--- src/rtl/piso_bit_feeder.sv ---
// piso_bit_feeder: accepts N-bit words over valid/ready and presents them one
// bit per clock, with direction, to the serial input of a bidirectional shift
// register. One active word and one pending word allow bubble-free streaming.
module piso_bit_feeder #(
    parameter int N     = 8,
    parameter int CNT_W = $clog2(N)
) (
    input  logic         clk,
    input  logic         rst,
    input  logic         in_valid,
    output logic         in_ready,
    input  logic [N-1:0] in_data,
    input  logic         in_dir,
    input  logic         hold,
    output logic         out_bit,
    output logic         out_dir,
    output logic         out_valid,
    output logic         out_last,
    output logic         busy
);

    typedef enum logic {
        S_IDLE,
        S_SHIFT
    } state_t;

    localparam logic [CNT_W-1:0] LAST_IDX = CNT_W'(N - 1);

    state_t             r_state;
    logic [N-1:0]       r_act_data;
    logic               r_act_dir;
    logic [CNT_W-1:0]   r_cnt;
    logic [N-1:0]       r_pend_data;
    logic               r_pend_dir;
    logic               r_pend_valid;

    state_t             w_state;
    logic [N-1:0]       w_act_data;
    logic               w_act_dir;
    logic [CNT_W-1:0]   w_cnt;
    logic [N-1:0]       w_pend_data;
    logic               w_pend_dir;
    logic               w_pend_valid;

    logic               w_accept;
    logic               w_at_last;
    logic [CNT_W-1:0]   w_bit_idx;

    assign w_accept  = in_valid && !r_pend_valid;
    assign w_at_last = (r_cnt == LAST_IDX);
    // Left shift walks MSB down to LSB; right shift walks LSB up to MSB.
    assign w_bit_idx = r_act_dir ? r_cnt : (LAST_IDX - r_cnt);

    assign in_ready  = !r_pend_valid;
    assign out_bit   = (r_state == S_SHIFT) && r_act_data[w_bit_idx];
    assign out_dir   = r_act_dir;
    assign out_valid = (r_state == S_SHIFT) && !hold;
    assign out_last  = (r_state == S_SHIFT) && w_at_last;
    assign busy      = (r_state == S_SHIFT) || r_pend_valid;

    // State, active word, pending word and bit counter registers.
    always_ff @(posedge clk or posedge rst) begin
        if (rst) begin
            r_state      <= S_IDLE;
            r_act_data   <= '0;
            r_act_dir    <= 1'b0;
            r_cnt        <= '0;
            r_pend_data  <= '0;
            r_pend_dir   <= 1'b0;
            r_pend_valid <= 1'b0;
        end else begin
            r_state      <= w_state;
            r_act_data   <= w_act_data;
            r_act_dir    <= w_act_dir;
            r_cnt        <= w_cnt;
            r_pend_data  <= w_pend_data;
            r_pend_dir   <= w_pend_dir;
            r_pend_valid <= w_pend_valid;
        end
    end

    // Next-state: load, advance, word hand-over from pending, and return to idle.
    always_comb begin
        w_state      = r_state;
        w_act_data   = r_act_data;
        w_act_dir    = r_act_dir;
        w_cnt        = r_cnt;
        w_pend_data  = r_pend_data;
        w_pend_dir   = r_pend_dir;
        w_pend_valid = r_pend_valid;

        case (r_state)
            S_IDLE: begin
                if (w_accept) begin
                    w_state    = S_SHIFT;
                    w_act_data = in_data;
                    w_act_dir  = in_dir;
                    w_cnt      = '0;
                end
            end
            S_SHIFT: begin
                if (hold || !w_at_last) begin
                    if (!hold) begin
                        w_cnt = r_cnt + CNT_W'(1);
                    end
                    if (w_accept) begin
                        w_pend_data  = in_data;
                        w_pend_dir   = in_dir;
                        w_pend_valid = 1'b1;
                    end
                end else if (r_pend_valid) begin
                    // Pending is full so in_ready is low; no accept can collide here.
                    w_act_data   = r_pend_data;
                    w_act_dir    = r_pend_dir;
                    w_pend_valid = 1'b0;
                    w_cnt        = '0;
                end else if (w_accept) begin
                    w_act_data = in_data;
                    w_act_dir  = in_dir;
                    w_cnt      = '0;
                end else begin
                    w_state = S_IDLE;
                    w_cnt   = '0;
                end
            end
            default: begin
                w_state = S_IDLE;
            end
        endcase
    end

endmodule

--- config.mk ---
export PLATFORM = ihp-sg13g2
export DESIGN_NAME = piso_bit_feeder
export DESIGN_NICKNAME = d
export VERILOG_FILES = /design/src/rtl/piso_bit_feeder.sv
export SDC_FILE = /design/constraint.sdc
export NUM_CORES = 1
export LEC_CHECK = 0
export ABC_AREA = 0
export BUFFER_PORTS_ARGS = -buffer_cell sg13g2_buf_1
export CAP_MARGIN = 20
export CORE_ASPECT_RATIO = 0.75
export CORE_MARGIN = 22
export CORE_UTILIZATION = 41
export CTS_BUF_LIST = sg13g2_buf_8
export DETAILED_ROUTE_END_ITERATION = 8
export PLACE_DENSITY = 0.74
export RECOVER_POWER = 25
export SETUP_SLACK_MARGIN = 0.4
export SLEW_MARGIN = 10
export SYNTH_ARGS = -nofsm -noshare
export SYNTH_HDL_FRONTEND = slang
export SYNTH_SLANG_ARGS = --single-unit
--- constraint.sdc ---
create_clock -name clk -period 1 [get_ports clk]
set_input_delay 0.05 -clock clk [delete_from_list [all_inputs] [get_ports clk]]
set_output_delay 0.05 -clock clk [all_outputs]
set_load 0.01 [all_outputs]
# --- Yosys cells after proc, flatten, opt, wreduce, memory -nomap -nowiden ---
# Cells that the tools add are included.
classes:
  addsub: 2
  n_lt_le_gt_ge: 1
  n_eq_ne: 5
  n_mux: 21
  bitwise_logic: 1
  n_reduce_logical: 12
op_table:
  columns: ["cell", "count"]
  rows:
  - ["8-bit 2-to-1 mux", 3]
  - ["8-bit one-hot mux with 2 select lines", 1]
  - ["3-bit 2-to-1 mux", 4]
  - ["1-bit 2-to-1 mux", 9]
  - ["2-bit inequality test, second input constant", 3]
  - ["3-bit one-hot mux with 2 select lines", 1]
  - ["1-bit logical AND", 4]
  - ["3-bit by 4-bit < comparator with 1-bit output, second input constant", 1]
  - ["1-bit one-hot mux with 2 select lines", 2]
  - ["2-bit AND reduction", 2]
  - ["3-bit by 1-bit adder with 3-bit output, second input constant", 1]
  - ["1-bit binary-select mux with 3-bit select", 1]
  - ["3-bit equality test, second input constant", 1]
  - ["1-bit zero test", 3]
  - ["3-bit inequality test, second input constant", 1]
  - ["3-bit AND reduction", 1]
  - ["3-bit subtractor, first input constant", 1]
  - ["1-bit logical OR", 2]
  - ["1-bit inverter", 1]
totals:
  reg_bits: 23
  out_inout_bits: 6
  wordCells: 49

# --- Depth between registers and ports, before layout ---
# Gate-level depths: netlist of the first run.
logic_depth:
  ltp_word: 6
  ltp_mapped: 7

# --- Worst setup path after synthesis of the first run ---
# No wires, ideal clock.
synth_timing:
  kind: "register to register"
  start: "register r_cnt[2]"
  end: "register r_pend_data[0]"
  setup_time_ns: 0.117
  arrival_time_ns: 0.858
  path_slack_ns: 0.025
  path_stages_with_launch: 8
  n_path_buf: 2
  period_less_slack_ns: 0.975
  path_cell_list: "dfrbpq_1 buf_8 and2_1 nand2_1 o21ai_1 nor2_1 buf_4 mux2_1"
synth_between:
  elab_chain_cells: 4
synth_lines:
  columns: ["item", "line_no", "rtl"]
  rows:
  - ["start, declared", "32", "logic [CNT_W-1:0] r_cnt;"]
  - ["start signal, assigned", "75", "r_cnt <= w_cnt;"]
  - ["3-bit equality test", "50", "assign w_at_last = (r_cnt == LAST_IDX);"]
  - ["1-bit zero test", "102", "if (hold || !w_at_last) begin"]
  - ["1-bit logical OR", "102", null]
  - ["3-bit AND reduction (no line)", null, null]
  - ["end signal, assigned", "76", "r_pend_data <= w_pend_data;"]
  - ["end, declared", "33", "logic [N-1:0] r_pend_data;"]
# No other way between the ends.
# A chain may end at the register's enable or synchronous reset.

# --- Worst setup path in the final report of the first run ---
layout_timing:
  start: "register r_cnt[1]"
  end: "output port out_bit"
layout_between:
  elab_chain_cells: 5
layout_lines:
  columns: ["item", "line_no", "rtl"]
  rows:
  - ["3-bit subtractor", "52", "assign w_bit_idx = r_act_dir ? r_cnt : (LAST_IDX - r_cnt);"]
  - ["3-bit 2-to-1 mux *", "52", null]
  - ["1-bit binary-select mux with 3-bit select *", "55", "assign out_bit = (r_state == S_SHIFT) && r_act_data[w_bit_idx];"]
  - ["1-bit 2-to-1 mux (not written as such) *", "55", null]
  - ["1-bit logical AND *", "55", null]
  - ["end, declared", "15", "output logic out_bit,"]
# Every way passes the cells marked *; elsewhere a longest branch is shown, timed or not. The select of a mux whose other input is x is not followed.

==> results of run 1 <==
==> kinds of logic after synthesis <==
family / synth area share, %
buffers and inverters: 7.247
AO/OA/AOI/OAI: 13.63
flip-flops: 52.33
AND/OR/NAND/NOR: 14.66
XOR/XNOR: 2.022
multiplexers: 10.11
==> state kept, by name, indices dropped and copies added, names as in the netlist <==
name	flops
out_dir	1
r_act_data	8
r_cnt	3
r_pend_data	8
r_pend_dir	1
r_pend_valid	1
r_state	1
==> cells in the mapped netlist, drive strengths merged <==
master	number
dfrbpq	23
inv	13
mux2	12
o21ai	12
a22oi	11
or2	10
nand2	8
nor2	7
buf	6
a21oi	4
nand2b	4
nand3	3
nor2b	3
xnor2	3
a221oi	2
and2	1
nand3b	1
==> per-stage QoR <==
stage               instance area (sq um)  std cells
floorplan                            2194        123
global placement                     2361        152
detailed placement                   2361        152
CTS                                  2689        167
global route                         2698        168
finish                               2698        168
==> cell type report <==
type | count | area [sq um]
Timing Repair Buffer | 45 | 455.4
Multi-Input combinational cell | 81 | 912.6
Inverter | 13 | 74.39
Sequential cell | 23 | 1132
Fill cell | 280 | 2353
Clock inverter | 1 | 5.443
Clock buffer | 5 | 117.9
==> final timing paths <==
path                            slack [ps]  cells after the start          start             end
worst max-delay path                   -10                      5       r_cnt[1]         out_bit
worst min-delay path                   120                      2     in_data[4]  r_pend_data[4]
worst max register to register          10                      7       r_cnt[0]  r_pend_data[6]
worst min register to register         310                      2  r_act_data[0]   r_act_data[0]
max in group asynchronous              490                      3            rst   r_act_data[5]
min in group asynchronous              220                      2            rst   r_act_data[1]
==> per-layer routing <==
layer   global-route usage [%]  vias to the layer above  share of wire, %
Metal1                       -                      529                 -
Metal2                   10.81                      415                55
Metal3                   7.118                        0                45
Metal4                       0                        0                 0
Metal5                       0                        -                 0
==> power by group <==
group	internal, W	switching (W)
Sequential	0.00184	0.000184
Clock	0.000371	0.000216
Combinational	0.000800	0.000612
==> what timing repair did <==
action / in CTS / in global routing
pin swaps: 10 / 5
setup endpoints to repair: 27 / 27
setup buffers: 9 / 1
gates resized for setup: 29 / 2
==> impl_metrics.tcl, run 1 <==
set metrics [dict create \
    relSlewSlack_pct 91.59 \
    antenna_found_initial 0 \
    initial_core_util_pct 42.64 \
    cp_top_family "compound AO/OA/AOI/OAI gates" \
    fin_crit_sh_pct 101.4 \
    post_drt_via_cell_ratio 5.619 \
    seq_area_frac_synth_pct 52.33 \
    floorplan.rows 16 \
    wl_metal3_um 1730 \
    coreArea_sq_um 5051 \
    ys_types 21 \
    wl_metal4_um 0 \
    hpwlAfterDp_um 3075 \
    hold_violations 0 \
    nets 182 \
    cp_slowest_stage_delay_ps 210 \
    ys_ff_latch 23 \
    ios 19 \
    hold_path_class "primary input to register" \
    endpoint_kind "primary output" \
    fin_ws_ps -13.65 \
    wirelength_um 3867 \
    insertion_delay_ps 140 \
    grt_pass1_vias 1080 \
    wl_metal2_um 2136 \
    grt_max_degree 9 \
    synthesis.nets 136 \
    cp_max_fo 5 \
    path_common_cell "a221oi_1" \
    taps 0 \
    most-common-layout-cells "buf_1 (30), dfrbpq_1 (20)" \
    syn_inst 123 \
    synth_top_area_cell "dfrbpq_1" \
    worstSetupPathType "register to primary output" \
    worstPathRequired_ps 950 \
    period_minus_slack_ps 1014 \
    place_ws_ps -7.961 \
    yosys_warnings 1 \
    p_leak_nw 167.5 \
    cp.arrival_ps 960 \
    ir_drop_uv 8136 \
    setup_viol 1 \
    p_per_area_nw_per_um2 1491 \
    syn_area_sq_um 2154 \
    cts_buffer_depth 2 \
    status "finished with violations" \
    syn_avg_cell_area_sq_um 17.51 \
    startpoint_type "register" \
    routedWlPerCell_um 23.02 \
    path_buf_inv 2 \
    grt_pass1_wl_um 6458 \
    total_power_w 0.004023 \
    drc 0 \
    grt_overflow 0 \
    vias 944 \
    cts_root_buf "buf_8" \
    firstDrtPassIters 4 \
    drv_slew 0 \
    final_core_util_pct 53.41 \
    rsz0062_at_grt "true" \
    gp_congestion 0.5075 \
    fin_skew_ps 2.371 \
    portBuffers 18 \
    synth.area.top_cells "dfrbpq_1 (52%), mux2_1 (10%), a22oi_1 (5.5%), o21ai_1 (5.1%), or2_1 (4.2%)" \
    drt-initial-drc-count 55 \
    path_clk_slew_ps 30 \
    mostFrequentLayoutCell "buf_1" \
    htree_levels 2 \
    drv_fanout 0 \
    timing.setup.tns_ps -13.65 \
    drive_gt1_share_pct 22.62 \
    whs_ps 116.2 \
    die_h_um 106.8 \
    hold_buffers 0 \
    slowest_stage "dfrbpq_2" \
    cts_tree "built" \
    yosysTopAreaCellShare_pct 52.33 \
    die_x_um 127.7 \
    max_freq_mhz 986.5 \
    syn2layout_area_growth_pct 25.27 \
    ant_nets 0 \
    tightest_slew_ps 210.9 \
    crit_path_cell_trace "buf_8, mux2_1, a221oi_1, a221oi_1, buf_2" \
    die-area_sq_um 13630 \
    failed_checks "negative setup slack" \
    clock-sinks 23 \
    grt.total_usage_pct 4.358 \
    maxCapViolCount 0 \
    cts_buffers 5 \
    num_antenna_cells 0 \
]
(Power assumes the default switching activity.)
==> run 2, diff against run 1 <==
- CORE_MARGIN: 22 -> 17
==> impl_metrics.tcl, run 2 (same netlist as run 1, synthesis figures left out) <==
set metrics [dict create \
    status "finished with violations" \
    failed_checks "negative setup slack" \
    drc 0 \
    ir_drop_uv 16580 \
    grt_max_degree 9 \
    relSlewSlack_pct 90.99 \
    portBuffers 18 \
    startpoint_type "register" \
    cp_max_fo 7 \
    hold_path_class "primary input to register" \
    drv_fanout 0 \
    firstDrtPassIters 4 \
    mostFrequentLayoutCell "buf_1" \
    endpoint_kind "primary output" \
    hold_violations 0 \
    grt_pass1_wl_um 6472 \
    antenna_found_initial 0 \
    max_freq_mhz 941.0 \
    p_per_area_nw_per_um2 1468 \
    cts_buffer_depth 2 \
    path_clk_slew_ps 30 \
    die-area_sq_um 11390 \
    drive_gt1_share_pct 22.91 \
    total_power_w 0.004139 \
    fillCellCount 281 \
    tightest_slew_ps 225.9 \
    initial_core_util_pct 42.88 \
    wl_metal3_um 1841 \
    cts_buffers 5 \
    drv_slew 0 \
    gp_congestion 0.4702 \
    ant_nets 0 \
    floorplan.rows 16 \
    setup_viol 20 \
    fin_skew_ps 0.9096 \
    most-common-layout-cells "buf_1 (41), dfrbpq_1 (17), buf_8 (14)" \
    insertion_delay_ps 140 \
    min_path_cells 2 \
    cp.arrival_ps 1010 \
    post_drt_via_cell_ratio 5.816 \
    hpwlAfterDp_um 3016 \
    cts_root_buf "buf_8" \
    die_h_um 96.77 \
    grt_overflow 0 \
    grt.total_usage_pct 5.193 \
    clock-sinks 23 \
    reg2regPathDepth 7 \
    drt-initial-drc-count 107 \
    taps 0 \
    htree_levels 2 \
    stdcell_area_sq_um 2820 \
    num_antenna_cells 0 \
    place_ws_ps -20.03 \
    largestRegisters "r_act_data (8), r_pend_data (8), r_cnt (3)" \
    fin_crit_sh_pct 106.3 \
    p_leak_nw 157.6 \
    r2r_slack_ps -40 \
    coreArea_sq_um 5022 \
    vias 1041 \
    syn2layout_area_growth_pct 30.92 \
    maxCapViolCount 0 \
    period_minus_slack_ps 1063 \
    grt_pass1_vias 1080 \
    fin_ws_ps -62.73 \
    place_area_sq_um 2373 \
    ios 19 \
    wl_metal4_um 67 \
    worstSetupPathType "register to primary output" \
    cts_tree "built" \
    die_x_um 117.7 \
    whs_ps 111.7 \
    nets 193 \
    wirelength_um 4263 \
    worstPathRequired_ps 950 \
    routedWlPerCell_um 23.82 \
    wl_metal2_um 2355 \
    rsz0062_at_grt "true" \
    hold_buffers 0 \
]
## run 2: layer usage
layer,up-vias,part of all wire [%],track usage (%)
Metal5,-,0,0
Metal4,0,1.6,0
Metal3,17,43,8.445
Metal2,470,55,12.93
Metal1,554,-,-
## run 2: path summary, 6_finish.rpt
check                                   start        endpoint
worst max-delay path                 r_cnt[0]         out_bit
worst max register to register       r_cnt[2]   r_act_data[4]
worst min register to register  r_act_data[2]   r_act_data[2]
max in group asynchronous                 rst   r_act_data[5]
min in group asynchronous                 rst   r_act_data[4]
worst min-delay path               in_data[5]  r_pend_data[5]
## run 2: power by group
part / internal [W] / switching [W] / total (W)
Combinational: 0.000850 / 0.000659 / 0.00151
Clock: 0.000371 / 0.000226 / 0.000597
Sequential: 0.00185 / 0.000187 / 0.00203
Total: 0.00307 / 0.00107 / 0.00414
## run 2: stage by stage
stage | utilization (%) | cells | TNS, ps
2_1_floorplan | - | 123 | 0
3_5_place_dp | 47.25 | 153 | -97.14
5_1_grt | 56.14 | 179 | -1650
4_1_cts | 54.30 | 173 | -67.92
6_report | 56.14 | 179 | -491.4
3_3_place_gp | 47.25 | 153 | 0
## run 2: area by class of cell
cell class | instances | area (sq um) | area share, %
clock buffer | 5 | 117.9 | 4.183
clock inverter | 1 | 5.443 | 0.1931
inverter | 13 | 78.02 | 2.767
multi-input combinational | 81 | 916.3 | 32.50
sequential | 23 | 1138 | 40.35
timing repair buffer | 56 | 564.3 | 20.01
## run 2: what timing repair did
item / CTS / global route
pin swaps: 15 / 6
gates cloned: 0 / 0
setup buffers: 14 / 6
endpoints found under the setup margin: 27 / 28
gates resized for setup: 27 / 8
## run 2: worst max-delay path, cell delays in order (launching register included)
cell      delay [ps]
dfrbpq_2         190
buf_8             80
nor2b_2          110
mux2_1           130
a22oi_1           70
a221oi_1         170
buf_2            130
==> run 3, diff against run 2 <==
- PLACE_DENSITY: 0.74 -> default
- PLACE_DENSITY_LB_ADDON: default -> 0.12
- SKIP_LAST_GASP: default -> 1
==> impl_metrics.tcl, run 3 (same netlist as run 1, synthesis figures left out) <==
set metrics [dict create \
    status "finished with violations" \
    failed_checks "negative setup slack" \
    reg2reg_from "r_cnt[0]" \
    gp_congestion 0.4549 \
    drv_slew 0 \
    die-area_sq_um 11390 \
    reg2regPathDepth 7 \
    relSlewSlack_pct 91.03 \
    hold_violations 0 \
    instances_no_fill 174 \
    hold_path_class "primary input to register" \
    worstPathRequired_ps 950 \
    timing.rr.end "r_pend_data[7]" \
    worstSetupPathType "register to primary output" \
    fillCellCount 273 \
    r2r_slack_ps -30 \
    grt_max_degree 9 \
    cts_buffer_depth 2 \
    dp.cells 155 \
    grt_pass1_vias 1099 \
    ios 19 \
    maxCapViolCount 0 \
    portBuffers 18 \
    ir_drop_uv 10440 \
    startpoint_type "register" \
    min_to "r_pend_data[5]" \
    rsz0062_at_grt "true" \
    antenna_found_initial 0 \
    post_drt_via_cell_ratio 5.914 \
    nets 188 \
    die_x_um 117.7 \
    die_h_um 96.77 \
    most-common-layout-cells "buf_1 (33), dfrbpq_1 (19)" \
    fin_ws_ps -66.02 \
    whs_ps 118.2 \
    drc 0 \
    ant_nets 0 \
    cts_root_buf "buf_8" \
    num_antenna_cells 0 \
    grt.total_usage_pct 5.247 \
    floorplan.rows 16 \
    grt_overflow 0 \
    place_ws_ps -7.822 \
    drv_fanout 0 \
    period_minus_slack_ps 1066 \
    vias 1029 \
    wirelength_um 3984 \
    firstDrtPassIters 4 \
    coreArea_sq_um 5022 \
    cts_buffers 5 \
    min_path_cells 2 \
    initial_core_util_pct 42.88 \
    hold_start "in_data[5]" \
    path_clk_slew_ps 30 \
    drive_gt1_share_pct 23.56 \
    max_freq_mhz 938.1 \
    taps 0 \
    largestRegisters "r_act_data (8), r_pend_data (8), r_cnt (3)" \
    mostFrequentLayoutCell "buf_1" \
    cts_tree "built" \
    routedWlPerCell_um 22.90 \
    hold_buffers 0 \
    cp_max_fo 6 \
    syn2layout_area_growth_pct 27.97 \
    htree_levels 2 \
    insertion_delay_ps 140 \
    clock-sinks 23 \
    setup_viol 13 \
    hpwlAfterDp_um 2905 \
    p_leak_nw 162.6 \
    fin_skew_ps 3.237 \
    tightest_slew_ps 225.0 \
    fin_crit_sh_pct 106.6 \
    drt-initial-drc-count 105 \
    p_per_area_nw_per_um2 1478 \
    grt_pass1_wl_um 6616 \
    endpoint_kind "primary output" \
    cp.arrival_ps 1020 \
]
-- run 3: per-layer routing --
metal | up-vias | wire length, um | track usage (%)
Metal1 | 545 | - | -
Metal2 | 466 | 2136 | 13.36
Metal3 | 18 | 1757 | 8.320
Metal4 | 0 | 91 | 0
Metal5 | - | 0 | 0
-- run 3: worst max path at each step --
stage             start             end  slack (ps)  depth (start not counted)
3_3_place_gp   r_cnt[2]         out_bit          30                          6
5_1_grt        r_cnt[0]         out_bit        -140                          6
2_1_floorplan  r_cnt[0]  r_pend_data[0]          40                          7
6_report       r_cnt[0]         out_bit         -70                          6
3_5_place_dp   r_cnt[2]         out_bit          -8                          6
4_1_cts        r_cnt[0]         out_bit         -90                          6
-- run 3: layout make-up --
cell class              instances  area [sq um]  area share, %
clock inverters                 1         5.443         0.1975
inverters                      13         78.02          2.831
multi-input cells              81         910.8          33.05
repair buffers                 51         509.8          18.50
flip-flops and latches         23          1134          41.15
clock buffers                   5         117.9          4.279
-- run 3: repair_timing --
| item | CTS | global route |
|---|---|---|
| setup buffers | 11 | 2 |
| gates resized for setup | 25 | 5 |
| setup endpoints to repair | 27 | 28 |
| hold endpoints to repair | 0 | 0 |
| pin swaps | 5 | 15 |
-- run 3: power breakdown --
part / total, W / internal [W] / switching [W]
registers: 0.00199 / 0.00184 / 0.000153
logic: 0.00148 / 0.000832 / 0.000652
clock network: 0.000597 / 0.000371 / 0.000225
-- run 3: critical path, cell delays in order, from the launching register on --
cell and delay, ps:
dfrbpq_2 190, buf_8 80, nor2b_2 110, mux2_1 130
a22oi_1 80, a221oi_1 170, buf_2 130
-- run 3: metrics by stage --
step                power (W)  area, sq um  TNS, ps  utilization (%)
floorplan            0.002912         2194        0                -
finish               0.004074         2756   -247.5            54.88
detailed placement   0.003221         2400   -7.822            47.80
global placement     0.003211         2400        0            47.80
CTS                  0.004036         2718   -92.39            54.12
global route         0.004311         2756    -1676            54.88
